--- src/rtl/impostor_disp_pkg.sv ---
// Shared types and constants for the register display controller.
// Holds the sample FSM encoding and the double-dabble step.
package impostor_disp_pkg;

    typedef enum logic [2:0] {
        S_IDLE,
        S_ADDR,
        S_CAPTURE,
        S_CONVERT,
        S_DONE
    } state_t;

    localparam int BCD_ITER = 14;
    localparam int MAX_DISP = 9999;

    localparam logic [6:0] SEG_BLANK = 7'h7F;
    localparam logic [6:0] SEG_ZERO  = 7'b1000000;

    // {bcd[15:0], bin[13:0]}: add-3 on BCD nibbles >= 5, then shift left
    function automatic logic [29:0] dabble_step(
        input logic [29:0] sr
    );
        logic [29:0] t;
        t = sr;
        for (int i = 0; i < 4; i++) begin
            if (t[14+4*i +: 4] >= 4'd5) begin
                t[14+4*i +: 4] = t[14+4*i +: 4] + 4'd3;
            end
        end
        return {t[28:0], 1'b0};
    endfunction

endpackage

--- src/rtl/reg_display_ctrl_if.sv ---
// Register-file debug read port used by the display controller.
// Data is valid one cycle after the address is stable.
interface reg_display_ctrl_if;

    logic [4:0]  multi_purpose_read_addr;
    logic [31:0] multi_purpose_read_data;

    modport master (
        output multi_purpose_read_addr,
        input  multi_purpose_read_data
    );

    modport slave (
        input  multi_purpose_read_addr,
        output multi_purpose_read_data
    );

endinterface

--- src/rtl/seven_seg_decoder.sv ---
// BCD to active-low seven-segment {g,f,e,d,c,b,a}.
// Non-decimal codes blank the digit.
module seven_seg_decoder
    import impostor_disp_pkg::*;
(
    input  logic [3:0] bcd,
    output logic [6:0] seg
);

    always_comb begin
        seg = SEG_BLANK;
        case (bcd)
            4'd0:    seg = 7'b1000000;
            4'd1:    seg = 7'b1111001;
            4'd2:    seg = 7'b0100100;
            4'd3:    seg = 7'b0110000;
            4'd4:    seg = 7'b0011001;
            4'd5:    seg = 7'b0010010;
            4'd6:    seg = 7'b0000010;
            4'd7:    seg = 7'b1111000;
            4'd8:    seg = 7'b0000000;
            4'd9:    seg = 7'b0010000;
            default: seg = SEG_BLANK;
        endcase
    end

endmodule

--- src/rtl/reg_display_ctrl.sv ---
// Samples a register-file entry, converts it to BCD and
// multiplexes the four digits onto a seven-segment display.
module reg_display_ctrl
    import impostor_disp_pkg::*;
#(
    parameter int SCAN_DIV   = 50000,
    parameter int SAMPLE_DIV = 1000000
) (
    input  logic               clk,
    input  logic               reset,
    input  logic [4:0]         reg_sel,
    reg_display_ctrl_if.master rf,
    output logic [3:0]         tho,
    output logic [3:0]         hun,
    output logic [3:0]         ten,
    output logic [3:0]         one,
    output logic [6:0]         seg,
    output logic [3:0]         an,
    output logic               busy,
    output logic               led_indicator
);

    localparam int SMP_W = $clog2(SAMPLE_DIV);
    localparam int SCN_W = $clog2(SCAN_DIV);
    localparam logic [SMP_W-1:0] SMP_LAST =
        SMP_W'(SAMPLE_DIV - 1);
    localparam logic [SCN_W-1:0] SCN_LAST =
        SCN_W'(SCAN_DIV - 1);

    state_t           state_q;
    state_t           state_d;
    logic [4:0]       sel_q;
    logic [SMP_W-1:0] smp_cnt;
    logic             pend_q;
    logic             trig;
    logic [3:0]       iter_q;
    logic [13:0]      bin_q;
    logic [15:0]      bcd_q;
    logic             ovf_q;

    logic [SCN_W-1:0] scn_cnt;
    logic             scn_wrap;
    logic [1:0]       idx_q;
    logic [1:0]       idx_d;
    logic [3:0]       dig_d;
    logic [6:0]       seg_d;

    assign trig = (smp_cnt == SMP_LAST) || (reg_sel != sel_q);
    assign busy = (state_q != S_IDLE);

    always_ff @(posedge clk or negedge reset) begin
        if (!reset) begin
            state_q <= S_IDLE;
        end else begin
            state_q <= state_d;
        end
    end

    always_comb begin
        state_d = state_q;
        case (state_q)
            S_IDLE:    if (trig || pend_q) state_d = S_ADDR;
            S_ADDR:    state_d = S_CAPTURE;
            S_CAPTURE: state_d = S_CONVERT;
            S_CONVERT: begin
                if (iter_q == 4'(BCD_ITER - 1)) state_d = S_DONE;
            end
            S_DONE:    state_d = S_IDLE;
            default:   state_d = S_IDLE;
        endcase
    end

    // sel_q starts at 31 so the first edge after reset samples
    always_ff @(posedge clk or negedge reset) begin
        if (!reset) begin
            sel_q   <= 5'h1F;
            smp_cnt <= '0;
            pend_q  <= 1'b0;
        end else begin
            sel_q   <= reg_sel;
            smp_cnt <= (smp_cnt == SMP_LAST) ? '0 : smp_cnt + 1'b1;
            if (state_q == S_IDLE) begin
                pend_q <= 1'b0;
            end else if (trig) begin
                pend_q <= 1'b1;
            end
        end
    end

    always_ff @(posedge clk or negedge reset) begin
        if (!reset) begin
            rf.multi_purpose_read_addr <= '0;
            bin_q         <= '0;
            bcd_q         <= '0;
            ovf_q         <= 1'b0;
            iter_q        <= '0;
            tho           <= '0;
            hun           <= '0;
            ten           <= '0;
            one           <= '0;
            led_indicator <= 1'b0;
        end else begin
            case (state_q)
                S_ADDR: rf.multi_purpose_read_addr <= reg_sel;
                S_CAPTURE: begin
                    if (rf.multi_purpose_read_data > 32'(MAX_DISP)) begin
                        bin_q <= 14'(MAX_DISP);
                        ovf_q <= 1'b1;
                    end else begin
                        bin_q <= rf.multi_purpose_read_data[13:0];
                        ovf_q <= 1'b0;
                    end
                    bcd_q  <= '0;
                    iter_q <= '0;
                end
                S_CONVERT: begin
                    {bcd_q, bin_q} <= dabble_step({bcd_q, bin_q});
                    iter_q <= iter_q + 4'd1;
                end
                S_DONE: begin
                    tho           <= bcd_q[15:12];
                    hun           <= bcd_q[11:8];
                    ten           <= bcd_q[7:4];
                    one           <= bcd_q[3:0];
                    led_indicator <= ovf_q;
                end
                default: ;
            endcase
        end
    end

    assign scn_wrap = (scn_cnt == SCN_LAST);
    assign idx_d    = scn_wrap ? idx_q + 2'd1 : idx_q;

    always_comb begin
        dig_d = one;
        case (idx_d)
            2'd0:    dig_d = one;
            2'd1:    dig_d = ten;
            2'd2:    dig_d = hun;
            default: dig_d = tho;
        endcase
    end

    seven_seg_decoder u_dec (
        .bcd (dig_d),
        .seg (seg_d)
    );

    // an/seg follow the index being loaded so they switch together
    always_ff @(posedge clk or negedge reset) begin
        if (!reset) begin
            scn_cnt <= '0;
            idx_q   <= 2'd0;
            an      <= 4'b1110;
            seg     <= SEG_ZERO;
        end else begin
            scn_cnt <= scn_wrap ? '0 : scn_cnt + 1'b1;
            idx_q   <= idx_d;
            an      <= ~(4'b0001 << idx_d);
            seg     <= seg_d;
        end
    end

endmodule

--- src/flat_wrapper.sv ---
// flat-port wrapper written by rule: the top's interface ports become plain ports
module reg_display_ctrl_flat import impostor_disp_pkg::*;
#(
    parameter int SCAN_DIV   = 50000,
    parameter int SAMPLE_DIV = 1000000
)
  (clk, reset, reg_sel, tho, hun, ten, one, seg, an, busy, led_indicator, rf_multi_purpose_read_addr, rf_multi_purpose_read_data);
  reg_display_ctrl_if rf_i ();
  input  logic clk;
  input  logic reset;
  input  logic [4:0] reg_sel;
  output logic [3:0] tho;
  output logic [3:0] hun;
  output logic [3:0] ten;
  output logic [3:0] one;
  output logic [6:0] seg;
  output logic [3:0] an;
  output logic busy;
  output logic led_indicator;
  output wire logic [$bits(rf_i.multi_purpose_read_addr)-1:0] rf_multi_purpose_read_addr;
  input wire logic [$bits(rf_i.multi_purpose_read_data)-1:0] rf_multi_purpose_read_data;
  assign rf_multi_purpose_read_addr = rf_i.multi_purpose_read_addr;
  assign rf_i.multi_purpose_read_data = rf_multi_purpose_read_data;
  reg_display_ctrl #(.SCAN_DIV(SCAN_DIV), .SAMPLE_DIV(SAMPLE_DIV)) u_core (.clk(clk), .reset(reset), .reg_sel(reg_sel), .rf(rf_i), .tho(tho), .hun(hun), .ten(ten), .one(one), .seg(seg), .an(an), .busy(busy), .led_indicator(led_indicator));
endmodule
--- config.mk ---
export PLATFORM = asap7
export DESIGN_NAME = reg_display_ctrl_flat
export DESIGN_NICKNAME = d
export VERILOG_FILES = /design/src/rtl/impostor_disp_pkg.sv /design/src/rtl/reg_display_ctrl_if.sv /design/src/rtl/seven_seg_decoder.sv /design/src/rtl/reg_display_ctrl.sv /design/src/flat_wrapper.sv
export SDC_FILE = /design/constraint.sdc
export NUM_CORES = 1
export LEC_CHECK = 0
export ABC_AREA = 0
export BUFFER_PORTS_ARGS = -buffer_cell BUFx2_ASAP7_75t_R
export CAP_MARGIN = 25
export CORE_ASPECT_RATIO = 0.9
export CORE_MARGIN = 0.75
export CORE_UTILIZATION = 40
export CORNER = BC
export DETAILED_ROUTE_END_ITERATION = 12
export PLACE_DENSITY = 0.63
export SLEW_MARGIN = 20
export SYNTH_ARGS = -nofsm -noshare
export SYNTH_HDL_FRONTEND = slang
export SYNTH_SLANG_ARGS = --single-unit
--- constraint.sdc ---
# times in ps, capacitances in fF
create_clock -name clk -period 350 [get_ports clk]
set_input_delay 0 -clock clk [delete_from_list [all_inputs] [get_ports clk]]
set_output_delay 0 -clock clk [all_outputs]
set_load 2 [all_outputs]
# Yosys cells after proc, flatten, opt, wreduce, memory -nomap -nowiden
# Memories as Yosys holds them, arrays and structs flattened. A register that Yosys moved wholly into a read port is not among the register bits.
# Index checks and enable logic that the tools add are counted.
totals:
  mem_bits_ro: 112
  reg_bits: 108
  memories: 1
  latch_bits: 0
  inputBits: 39
  ramBits: 0
mem_list:
  columns: ["memory", "depth", "width", "read_ports", "rd_clocked_by_memory_dff", "write_ports", "line", "rtl"]
  rows:
  - ["(name not given)", 16, 7, 1, 1, 0, "seven_seg_decoder.sv:12", "case (bcd)"]
op_classes:
  magnitude_cmp: 5
  mul: 0
  n_eq_ne: 12
  n_shift: 1
  n_reduce_logical: 9
  n_div: 0
  muxes: 18
  n_addsub: 8
  bitwise: 1
op_table:
  columns: ["operator", "count"]
  rows:
  - ["> comparator 32 x 14 -> 1 bit (second input constant)", 1]
  - ["case mux 16 bit (2 select lines)", 1]
  - ["case mux 14 bit (2 select lines)", 1]
  - ["adder 20 x 1 -> 20 bit (second input constant)", 1]
  - ["equality test 20 bit (second input constant)", 1]
  - ["2-to-1 mux 20 bit", 1]
  - ["adder 16 x 1 -> 16 bit (second input constant)", 1]
  - ["equality test 16 bit (second input constant)", 1]
  - ["greater-or-equal comparator 4 x 3 -> 1 bit (second input constant)", 4]
  - ["2-to-1 mux 16 bit", 1]
  - ["2-to-1 mux 14 bit", 1]
  - ["adder 4 x 2 -> 4 bit (second input constant)", 3]
  - ["2-to-1 mux 4 bit", 3]
  - ["case mux 3 bit (4 select lines)", 1]
  - ["case mux 4 bit (3 select lines)", 1]
  - ["2-to-1 mux 3 bit", 3]
  - ["case mux 4 bit (2 select lines)", 1]
  - ["equality test 3 x 2 -> 1 bit (second input constant)", 2]
  - ["!= test 5 bit", 1]
  - ["adder 4 x 1 -> 4 bit (second input constant)", 1]
  - ["equality test 4 bit (second input constant)", 1]
  - ["!= test 2 x 1 -> 1 bit (second input constant)", 2]
  - ["NOT 4 bit", 1]
  - ["nonzero test 2 bit", 2]
  - ["15 further kinds", 18]

# Depth between registers and ports, before layout
# Gate-level depths: netlist of run 1.
logic_depth:
  depth_word: 5
  ltp_mapped: 10
  ltp_nobuf: 8

# Modules after synthesis
# From an unflattened synthesis of run 1, not the netlist that was laid out.
hier_totals:
  cells_unflattened: 552
  area_unflattened_um2: 84.579
modules_own_cells:
  columns: ["mod", "seq_area_each_um2", "area_per_inst_um2", "instances", "cells_each"]
  rows:
  - ["reg_display_ctrl", 43.594, 82.158, 1, 525]
  - ["seven_seg_decoder", 0.000, 2.420, 1, 27]

# Worst setup path before layout of run 1
# No wires, ideal clock.
synth_path:
  path_kind: "register -> register"
  startpoint: "register u_core.scn_cnt[0]"
  endpoint: "register u_core.seg[0]"
  t_arrival_ps: 277.1
  setup_time_ps: 14.7
  period_less_slack_ps: 291.9
  path_stages_with_launch: 10
  path_buffers: 1
  setup_slack_ps: 58.1
  path_cell_list: "DFFASRHQNx1 > OR4x1 > OR5x1 > OA211x2 > AO21x2 > INVx3 > OA222x2 > BUFx2 > AND4x1 > AO211x2"
synth_between:
  elab_chain_cells: 4
  word_cells_on_any_way: 6
  classes_between: "eq/ne (3); mux (2); reduce/logical (1)"
synth_rtl:
  columns: ["element", "line", "rtl"]
  rows:
  - ["from (decl)", "reg_display_ctrl.sv:41", "logic [SCN_W-1:0] scn_cnt;"]
  - ["from (signal assigned)", "reg_display_ctrl.sv:158", "scn_cnt <= scn_wrap ? '0 : scn_cnt + 1'b1;"]
  - ["equality test 16 bit (*)", "reg_display_ctrl.sv:132", "assign scn_wrap = (scn_cnt == SCN_LAST);"]
  - ["2-to-1 mux 2 bit (*)", "reg_display_ctrl.sv:133", "assign idx_d = scn_wrap ? idx_q + 2'd1 : idx_q;"]
  - ["equality test 2 bit, or another cell as far along", "reg_display_ctrl.sv:137", "case (idx_d)"]
  - ["case mux 4 bit (3 select lines) (*)", "reg_display_ctrl.sv:137", null]
  - ["to (decl)", "reg_display_ctrl.sv:17", "output logic [6:0] seg,"]
# Every way passes the cells marked *; elsewhere a longest branch is shown, timed or not.
# A chain may end at the register's enable or synchronous reset.

# Worst setup path in the final report of run 1
# Ends and elaborated chain as after synthesis.

==> results.toml, run 1 <==
[timing]
relSlewSlack_pct = 52.56
tns_ps = 0
clock-skew-final_ps = 7.074
setup_violations = 0
finalCritPeriodShare_pct = 87.83
rsz0062_at_grt = "no"
finalHoldViolations = 0
tightest_slew_ps = 151.8
slew_viol_final = 0
fin_ws_ps = 42.61
min_period_ps = 307.4
fmax_ghz = 3.253

[critical_path]
cpPeakStageDelay_ps = 53
cp_cell_sequence = "OR4x1 -> OR5x1 -> OA211x2 -> AO21x2 -> INVx3 -> OA222x2 -> AND4x1 -> AO211x2"
crit_type = "register to register"
start_kind = "register"
path_max_fanout = 13
worstSetupEndpointType = "register"
timing.rr.end = "u_core.seg[0]"
worst_ep_required_time_ps = 396
reg2regPathDepth = 8
arrival_ps = 354
cp_slowest_cell = "DFFASRHQNx1"
r2r_setup_slack_ps = 43
worstReg2RegStart = "u_core.scn_cnt[0]"

[clocking]
htreeDepth = 4
clk_latency_ps = 63
root_buffer = "BUFx4"
numClockSinks = 115
cts_buffer_depth = 2
tritoncts = "done"
clk_pin_slew_worst_paths_ps = 10
cts_buffers = 17
cts_resized = 0

[logic_synthesis]
yosysUniqueCellTypes = 33
synth_flop_cell = "DFFASRHQNx1"
syn-instance-count = 544
synth_seq_cells = 115
synthArstFlopShare_pct = 100.0
synth-seq-area-share_pct = 51.42
yosysWarnings = 1
syn_avg_cell_area_um2 = 0.1559
syn-cell-area_um2 = 84.78

[floorplan]
io_pins = 73
die_w_um = 16.85
initial_core_util_pct = 40.95
die_area_um2 = 257.9
coreArea_um2 = 207.0
die_h_um = 15.31
rows = 50

[global_routing]
grt_pass1_wl_um = 2728
grt_pass1_vias = 5793
grt_use_total_pct = 8.166
grt_max_degree = 42
overflow = 0

[power_and_ir_drop]
p_leak_nw = 59.18
vdd_ir_drop_max_mv = 3.834
totalPowerFinal_w = 0.0009773
power_density_nw_per_um2 = 9031

[route]
drc = 0
drtIter0Drc = 124
first_pass_iters = 4
routed_wl_um = 1640
via_count = 5985
final_antenna_net_count = 0
wl_per_cell_um = 1.762
vias_per_cell = 6.429

[place]
gp_congestion = 0.5774
dp.cells = 809
post-dp-hpwl_um = 1126
place_ws_ps = 44.98
port_buffers = 72

[run]
max-cap-violations = 0

[cells_and_area]
final_cell_mix = "BUFx2 (164), DFFASRHQNx1 (115), TIEHIx1 (115)"
area_delta_synth_final_pct = 27.64
nFillCells = 1020
layout-drive-gt1-share_pct = 36.82
fin_util_pct = 52.27
layout_commonest_cell = "BUFx2"
n_antenna_cell = 0
final_cell_count_no_fill = 931
fin_nets = 858

[hold_path]
hold_class = "primary input to register"
min_delay_path_depth = 7
hp-start = "rf_multi_purpose_read_data[13]"
min_to = "u_core.bin_q[13]"

[status]
status = "complete, no violations"
layout make-up:
| type | instances | area [um2] | area share (%) |
|---|---|---|---|
| inverters | 63 | 2.799 | 2.587 |
| well taps | 100 | 2.916 | 2.695 |
| flip-flops and latches | 115 | 43.59 | 40.29 |
| clock inverters | 7 | 0.5395 | 0.4985 |
| tie cells | 115 | 5.030 | 4.648 |
| clock buffers | 24 | 4.607 | 4.258 |
| repair buffers | 171 | 12.58 | 11.63 |
| multi-input cells | 336 | 36.14 | 33.40 |
metrics by stage:
step | area (um2) | hold WS (ps)
2_1_floorplan | 89.77 | -25.79
4_1_cts | 108.2 | 0.2868
5_1_grt | 108.2 | 3.516
6_report | 108.2 | 3.565
3_5_place_dp | 96.43 | 3.838
3_3_place_gp | 96.43 | 3.830
logic make-up (layout without fill, tap and decap cells):
family                    after synthesis  in the layout  share of synthesized area, %
AOI/OAI and AO/OA                     133            133                         18.28
xor gates and xnor gates               31             31                         5.881
buffers and inverters                  92            265                         5.899
DFF                                   115            115                         51.42
other                                   1            115                       0.05159
and+or+nand+nor                       172            172                         18.47
where the power goes:
group	switching (W)	internal (W)	total, W
registers	0.00000133	0.000329	0.000331
clock network	0.000212	0.000372	0.000584
logic	0.0000338	0.0000285	0.0000623
total	0.000247	0.000730	0.000977
state kept, by name, summed over array words and instances, names as in the netlist, 4 cells and up:
signal	flops
u_core.an	4
u_core.bcd_q	16
u_core.bin_q	14
u_core.hun	4
u_core.iter_q	4
u_core.one	4
u_core.rf.multi_purpose_read_addr	5
u_core.scn_cnt	16
u_core.seg	7
u_core.sel_q	5
u_core.smp_cnt	20
u_core.ten	4
u_core.tho	4
worst max path at each step:
stage,startpoint,end,cells past startpoint
floorplan,u_core.scn_cnt[0],u_core.seg[0],9
global placement,u_core.scn_cnt[0],u_core.seg[0],8
detailed placement,u_core.scn_cnt[0],u_core.seg[0],8
CTS,u_core.scn_cnt[0],u_core.seg[0],8
global route,u_core.scn_cnt[0],u_core.seg[0],8
finish,u_core.scn_cnt[0],u_core.seg[0],8
critical path: cells and delay by family (launching register included):
family / cells / cell delay, ps
flip-flops: 1 / 53
buffers and inverters: 1 / 9
AND/OR/NAND/NOR: 3 / 113
AO/OA/AOI/OAI: 4 / 115
cells in the mapped netlist, types with 5 or more instances:
cell type      n  share of area [%]
DFFASRHQNx1  115                 51
XOR2x2        22                4.2
BUFx2         27                2.3
AND4x1         8               0.96
OR4x1          9                1.1
OA21x2        20                2.4
NOR2x1        18                1.9
AOI21x1        9                1.2
OR2x2         12                1.2
NAND2x1       43                4.4
OAI22x1       15                2.6
AO21x1        36                3.7
OAI21x1       26                3.6
OR5x1         10                1.4
OR3x1         34                3.5
AND2x2        17                1.8
OA211x2        7               0.96
INVx1         61                3.1
OA22x2         5               0.86
OA222x2        5                1.0
AND3x1        20                2.1
XNOR2x2        8                1.5
what timing repair did:
item	CTS	global route
hold endpoints to repair	67	0
hold buffers	91	0
setup buffers	0	0
layer usage:
layer | global-route usage, % | share of wire [%] | up-vias | routed length, um
M2 | 17.96 | 38 | 3340 | 629
M1 | - | - | 2292 | -
M4 | 2.601 | 7.5 | 47 | 123
M6 | 0 | 0 | 0 | 0
M7 | 0 | 0 | - | 0
M5 | 2.003 | 2.0 | 0 | 33
M3 | 17.22 | 52 | 306 | 853
Note: power is estimated with default switching activity, not from simulation.
==> inputs of run 2 (changes only) <==
Settings changed: REMOVE_ABC_BUFFERS set to 1.
==> results.toml, run 2 (synthesis results as in run 1) <==
[critical_path]
r2r_setup_slack_ps = 38
worstSetupEndpointType = "register"
reg2regPathDepth = 8
crit_type = "register to register"
worst_ep_required_time_ps = 396
cpPeakStageDelay_ps = 55
cp_cell_sequence = "OR4x1 -> OR5x1 -> OA211x2 -> AO21x2 -> INVx3 -> OA222x2 -> AND4x1 -> AO211x2"
worstReg2RegStart = "u_core.scn_cnt[0]"
timing.rr.end = "u_core.seg[0]"
cp_slowest_cell = "DFFASRHQNx1"
start_kind = "register"
arrival_ps = 358
path_max_fanout = 13

[floorplan]
die_w_um = 16.85
io_pins = 73
die_area_um2 = 257.9
die_h_um = 15.31
initial_core_util_pct = 40.95
coreArea_um2 = 207.0
rows = 50

[route]
wl_per_cell_um = 1.766
first_pass_iters = 3
vias_per_cell = 6.462
final_antenna_net_count = 0
via_count = 5997
drtIter0Drc = 82
wl_m2_um = 648
routed-wl-m3_um = 820
dr_wl_m4_um = 141
drc = 0
routed_wl_um = 1639

[global_routing]
top_usage_layer = "M2"
grt_max_degree = 34
gr-usage-m3_pct = 16.39
use_m2_pct = 18.56
grt_use_total_pct = 8.134
overflow = 0
grt_pass1_wl_um = 2703
m4_usage_pct = 3.029
grt_pass1_vias = 5663

[cells_and_area]
layout-drive-gt1-share_pct = 36.59
fin_nets = 855
largest_reg_flops = 20
reg.largest.list = "u_core.smp_cnt: 20 flops, u_core.bcd_q: 16 flops, u_core.scn_cnt: 16 flops"
n_antenna_cell = 0
fin_util_pct = 52.20
layout_commonest_cell = "BUFx2"
final_cell_mix = "BUFx2 (161), DFFASRHQNx1 (115), TIEHIx1 (115)"
area_delta_synth_final_pct = 27.48
regMostFlops = "u_core.smp_cnt"

[hold_path]
hold_class = "primary input to register"
min_delay_path_depth = 7
min_to = "u_core.bin_q[9]"
hp-start = "rf_multi_purpose_read_data[9]"

[clocking]
clk_pin_slew_worst_paths_ps = 11
htreeDepth = 4
tritoncts = "done"
cts_buffer_depth = 2
cts_buffers = 17
numClockSinks = 115
cts_resized = 0
clk_latency_ps = 62
root_buffer = "BUFx4"

[place]
post-dp-hpwl_um = 1105
gp_congestion = 0.5728
port_buffers = 72

[power_and_ir_drop]
power_density_nw_per_um2 = 9134
vdd_ir_drop_max_mv = 3.699
p_leak_nw = 58.99

[timing]
rsz0062_at_grt = "no"
clock-skew-final_ps = 4.375
finalCritPeriodShare_pct = 89.25
finalHoldViolations = 0
setup_violations = 0
tns_ps = 0
min_period_ps = 312.4
slew_viol_final = 0
tightest_slew_ps = 127.1
relSlewSlack_pct = 60.29
fmax_ghz = 3.201

[status]
status = "complete, no violations"

[run]
max-cap-violations = 0
[run 2: through the flow]
stage          total power, W  instance area, um2  hold slack [ps]  setup WS, ps  cells
4_1_cts             0.0009923               108.1          0.09356         39.69    928
2_1_floorplan       0.0003562               87.57           -25.79         57.79    629
3_3_place_gp        0.0003800               96.43            3.831         48.34    809
6_report            0.0009872               108.1            2.098         37.63    928
3_5_place_dp        0.0003805               96.43            3.921         43.23    809
5_1_grt              0.001016               108.1           0.4958         30.95    928
[run 2: where the power goes]
part           total (W)  internal, W  switching (W)  leakage (nW)
Sequential      0.000331     0.000329     0.00000139          12.7
Combinational  0.0000624    0.0000285      0.0000339          41.4
Clock           0.000594     0.000384       0.000210          4.81
[run 2: worst max-delay path, delay by kind of cell, from the launching register on]
kind	cells	cell delay [ps]
AOI/OAI and AO/OA	4	115
buffers and inverters	1	9
DFF	1	55
and+or+nand+nor	3	114
[run 2: per-layer routing]
layer  up-vias  part of all wire [%]
M3         305                    50
M2        3362                    40
M6           0                     0
M5           0                   1.6
M4          44                   8.6
M7           -                     0
M1        2286                     -
[run 2: area by class of cell]
type,instances,area [um2]
inverter,63,2.799
tap,100,2.916
sequential,115,43.59
clock buffer,24,4.724
clock inverter,7,0.5103
timing repair buffer,168,12.36
multi-input combinational,336,36.14
fill,996,98.95
tie,115,5.030
[run 2: worst max-delay path by stage]
| stage | from | end | slack (ps) |
|---|---|---|---|
| after detailed placement | u_core.scn_cnt[0] | u_core.seg[0] | 43 |
| after global placement | u_core.scn_cnt[0] | u_core.seg[0] | 48 |
| after global routing | u_core.scn_cnt[0] | u_core.seg[0] | 31 |
| final | u_core.scn_cnt[0] | u_core.seg[0] | 38 |
| after floorplan | u_core.scn_cnt[0] | u_core.seg[0] | 58 |
| after CTS | u_core.scn_cnt[0] | u_core.seg[0] | 40 |
[run 2: timing repair]
action | 4_1_cts | 5_1_grt
endpoints found under the hold margin | 68 | 0
hold buffers | 88 | 0
setup buffers | 0 | 0
==> inputs of run 3 (changes only) <==
Settings changed: BUFFER_PORTS_ARGS -buffer_cell BUFx2_ASAP7_75t_R to -buffer_cell BUFx3_ASAP7_75t_R, CORE_MARGIN 0.75 to 1.
==> results.toml, run 3 (synthesis results as in run 1) <==
[timing]
rsz0062_at_grt = "no"
min_period_ps = 314.8
slew_viol_final = 0
clock-skew-final_ps = 6.710
finalHoldViolations = 0
tns_ps = 0
tightest_slew_ps = 204.2
fmax_ghz = 3.177
relSlewSlack_pct = 36.18
setup_violations = 0
finalCritPeriodShare_pct = 89.94

[critical_path]
cp_cell_sequence = "OR4x1 -> OR5x1 -> OA211x2 -> AO21x2 -> INVx3 -> OA222x2 -> AND4x1 -> AO211x2"
cp_slowest_cell = "DFFASRHQNx1"
r2r_setup_slack_ps = 35
endpoint = "u_core.seg[0]"
worstSetupEndpointType = "register"
start_kind = "register"
timing.rr.end = "u_core.seg[0]"
path_max_fanout = 13
worst_ep_required_time_ps = 396
arrival_ps = 361
reg2regPathDepth = 8
worstReg2RegStart = "u_core.scn_cnt[0]"
cpPeakStageDelay_ps = 54
path_depth = 8
crit_buf_inv = 1
crit_type = "register to register"
crit_start = "u_core.scn_cnt[0]"
critPathTopFamily = "compound AO/OA/AOI/OAI gates"

[route]
wl_per_cell_um = 1.763
first_pass_iters = 4
final_antenna_net_count = 0
drc = 0
vias_per_cell = 6.450
drtIter0Drc = 103
routed_wl_um = 1647
dr_wl_m4_um = 139
via_count = 6024
wl_m2_um = 644
routed-wl-m3_um = 825

[global_routing]
grt_use_total_pct = 7.576
grt_pass1_wl_um = 2714
grt_max_degree = 59
grt_pass1_vias = 5646
overflow = 0

[clocking]
post-cts-setup-buffer-count = 0
numClockSinks = 115
postCtsHoldBufs = 94
cts_buffer_depth = 2
cts_resized = 0
tritoncts = "done"
htreeDepth = 4
clk_pin_slew_worst_paths_ps = 12
cts_buffers = 17
root_buffer = "BUFx4"
clk_latency_ps = 65

[cells_and_area]
layout-drive-gt1-share_pct = 37.05
seq_area_um2 = 43.59
finish.instance_area_um2 = 109.6
fin_nets = 860
final_cell_mix = "DFFASRHQNx1 (115), TIEHIx1 (115), BUFx2 (94)"
multiInputGateArea_um2 = 36.14
reg.largest.list = "u_core.smp_cnt: 20 flops, u_core.bcd_q: 16 flops, u_core.scn_cnt: 16 flops"
area_delta_synth_final_pct = 29.25
largest_reg_flops = 20
n_antenna_cell = 0
nFillCells = 998
regMostFlops = "u_core.smp_cnt"

[floorplan]
coreArea_um2 = 206.3
die_area_um2 = 274.3
die_h_um = 15.81
initial_core_util_pct = 41.10
rows = 50
io_pins = 73
die_w_um = 17.35

[run]
max-cap-violations = 0

[place]
gp_congestion = 0.5464
post-dp-hpwl_um = 1131
placed_cell_area_um2 = 97.39
port_buffers = 72

[hold_path]
hold_class = "primary input to register"

[power_and_ir_drop]
power_density_nw_per_um2 = 9091
vdd_ir_drop_max_mv = 5.106
p_leak_nw = 61.65

[status]
status = "complete, no violations"
==> run 3: changes by cell type in the layout (fill, tap and decap cells not counted) <==
cell	change
BUFx3	+71
INVx4	+6
BUFx8	+2
INVx5	+2
BUFx12	-2
BUFx2	-67
INVx3	-6
==> run 3: worst min path at each step <==
stage	startpoint	end	slack, ps	cells past startpoint
finish	rf_multi_purpose_read_data[13]	u_core.bin_q[1]	0.3	5
global route	rf_multi_purpose_read_data[13]	u_core.bin_q[1]	0.6	5
CTS	rf_multi_purpose_read_data[13]	u_core.bin_q[1]	0.5	5
detailed placement	reg_sel[4]	u_core.sel_q[4]	2	1
global placement	reg_sel[0]	u_core.sel_q[0]	2	1
floorplan	reset	u_core.an[1]	-26	0
==> run 3: area by class of cell <==
class                      instances  area share [%]
tap                              100           2.661
sequential                       115           39.78
clock buffer                      23           4.138
inverter                          63           2.555
timing repair buffer             173           12.56
clock inverter                     9          0.7318
tie                              115           4.590
multi-input combinational        336           32.98
==> run 3: through the flow <==
stage | utilization (%) | worst slack (ps) | hold slack [ps] | total power (W) | std cells
detailed placement | 47.21 | 44.06 | 2.312 | 0.0003843 | 808
floorplan | - | 57.79 | -25.79 | 0.0003562 | 629
global placement | 47.21 | 48.94 | 2.196 | 0.0003838 | 808
CTS | 53.12 | 41.17 | 0.5374 | 0.001002 | 934
global route | 53.12 | 28.38 | 0.5682 | 0.001025 | 934
finish | 53.12 | 35.20 | 0.2973 | 0.0009963 | 934
==> run 3: report_power, final <==
group | internal, W | switching [W] | leakage (nW)
Combinational | 0.0000321 | 0.0000340 | 44.0
Clock | 0.000375 | 0.000224 | 4.88
Sequential | 0.000329 | 0.00000138 | 12.7
Total | 0.000736 | 0.000260 | 61.7
==> run 3: tightest hold or removal path, stage by stage <==
cell and delay (ps):
BUFx2 11, BUFx3 12, AO21x1 18, NAND2x1 25, NAND2x1 9
==> run 3: layer usage <==
layer / vias up / global-route usage, % / part of all wire, %
M7: - / 0 / 0
M6: 0 / 0 / 0
M5: 0 / 1.917 / 2.2
M4: 40 / 2.718 / 8.4
M3: 300 / 15.17 / 50
M2: 3388 / 17.29 / 39
M1: 2296 / - / -
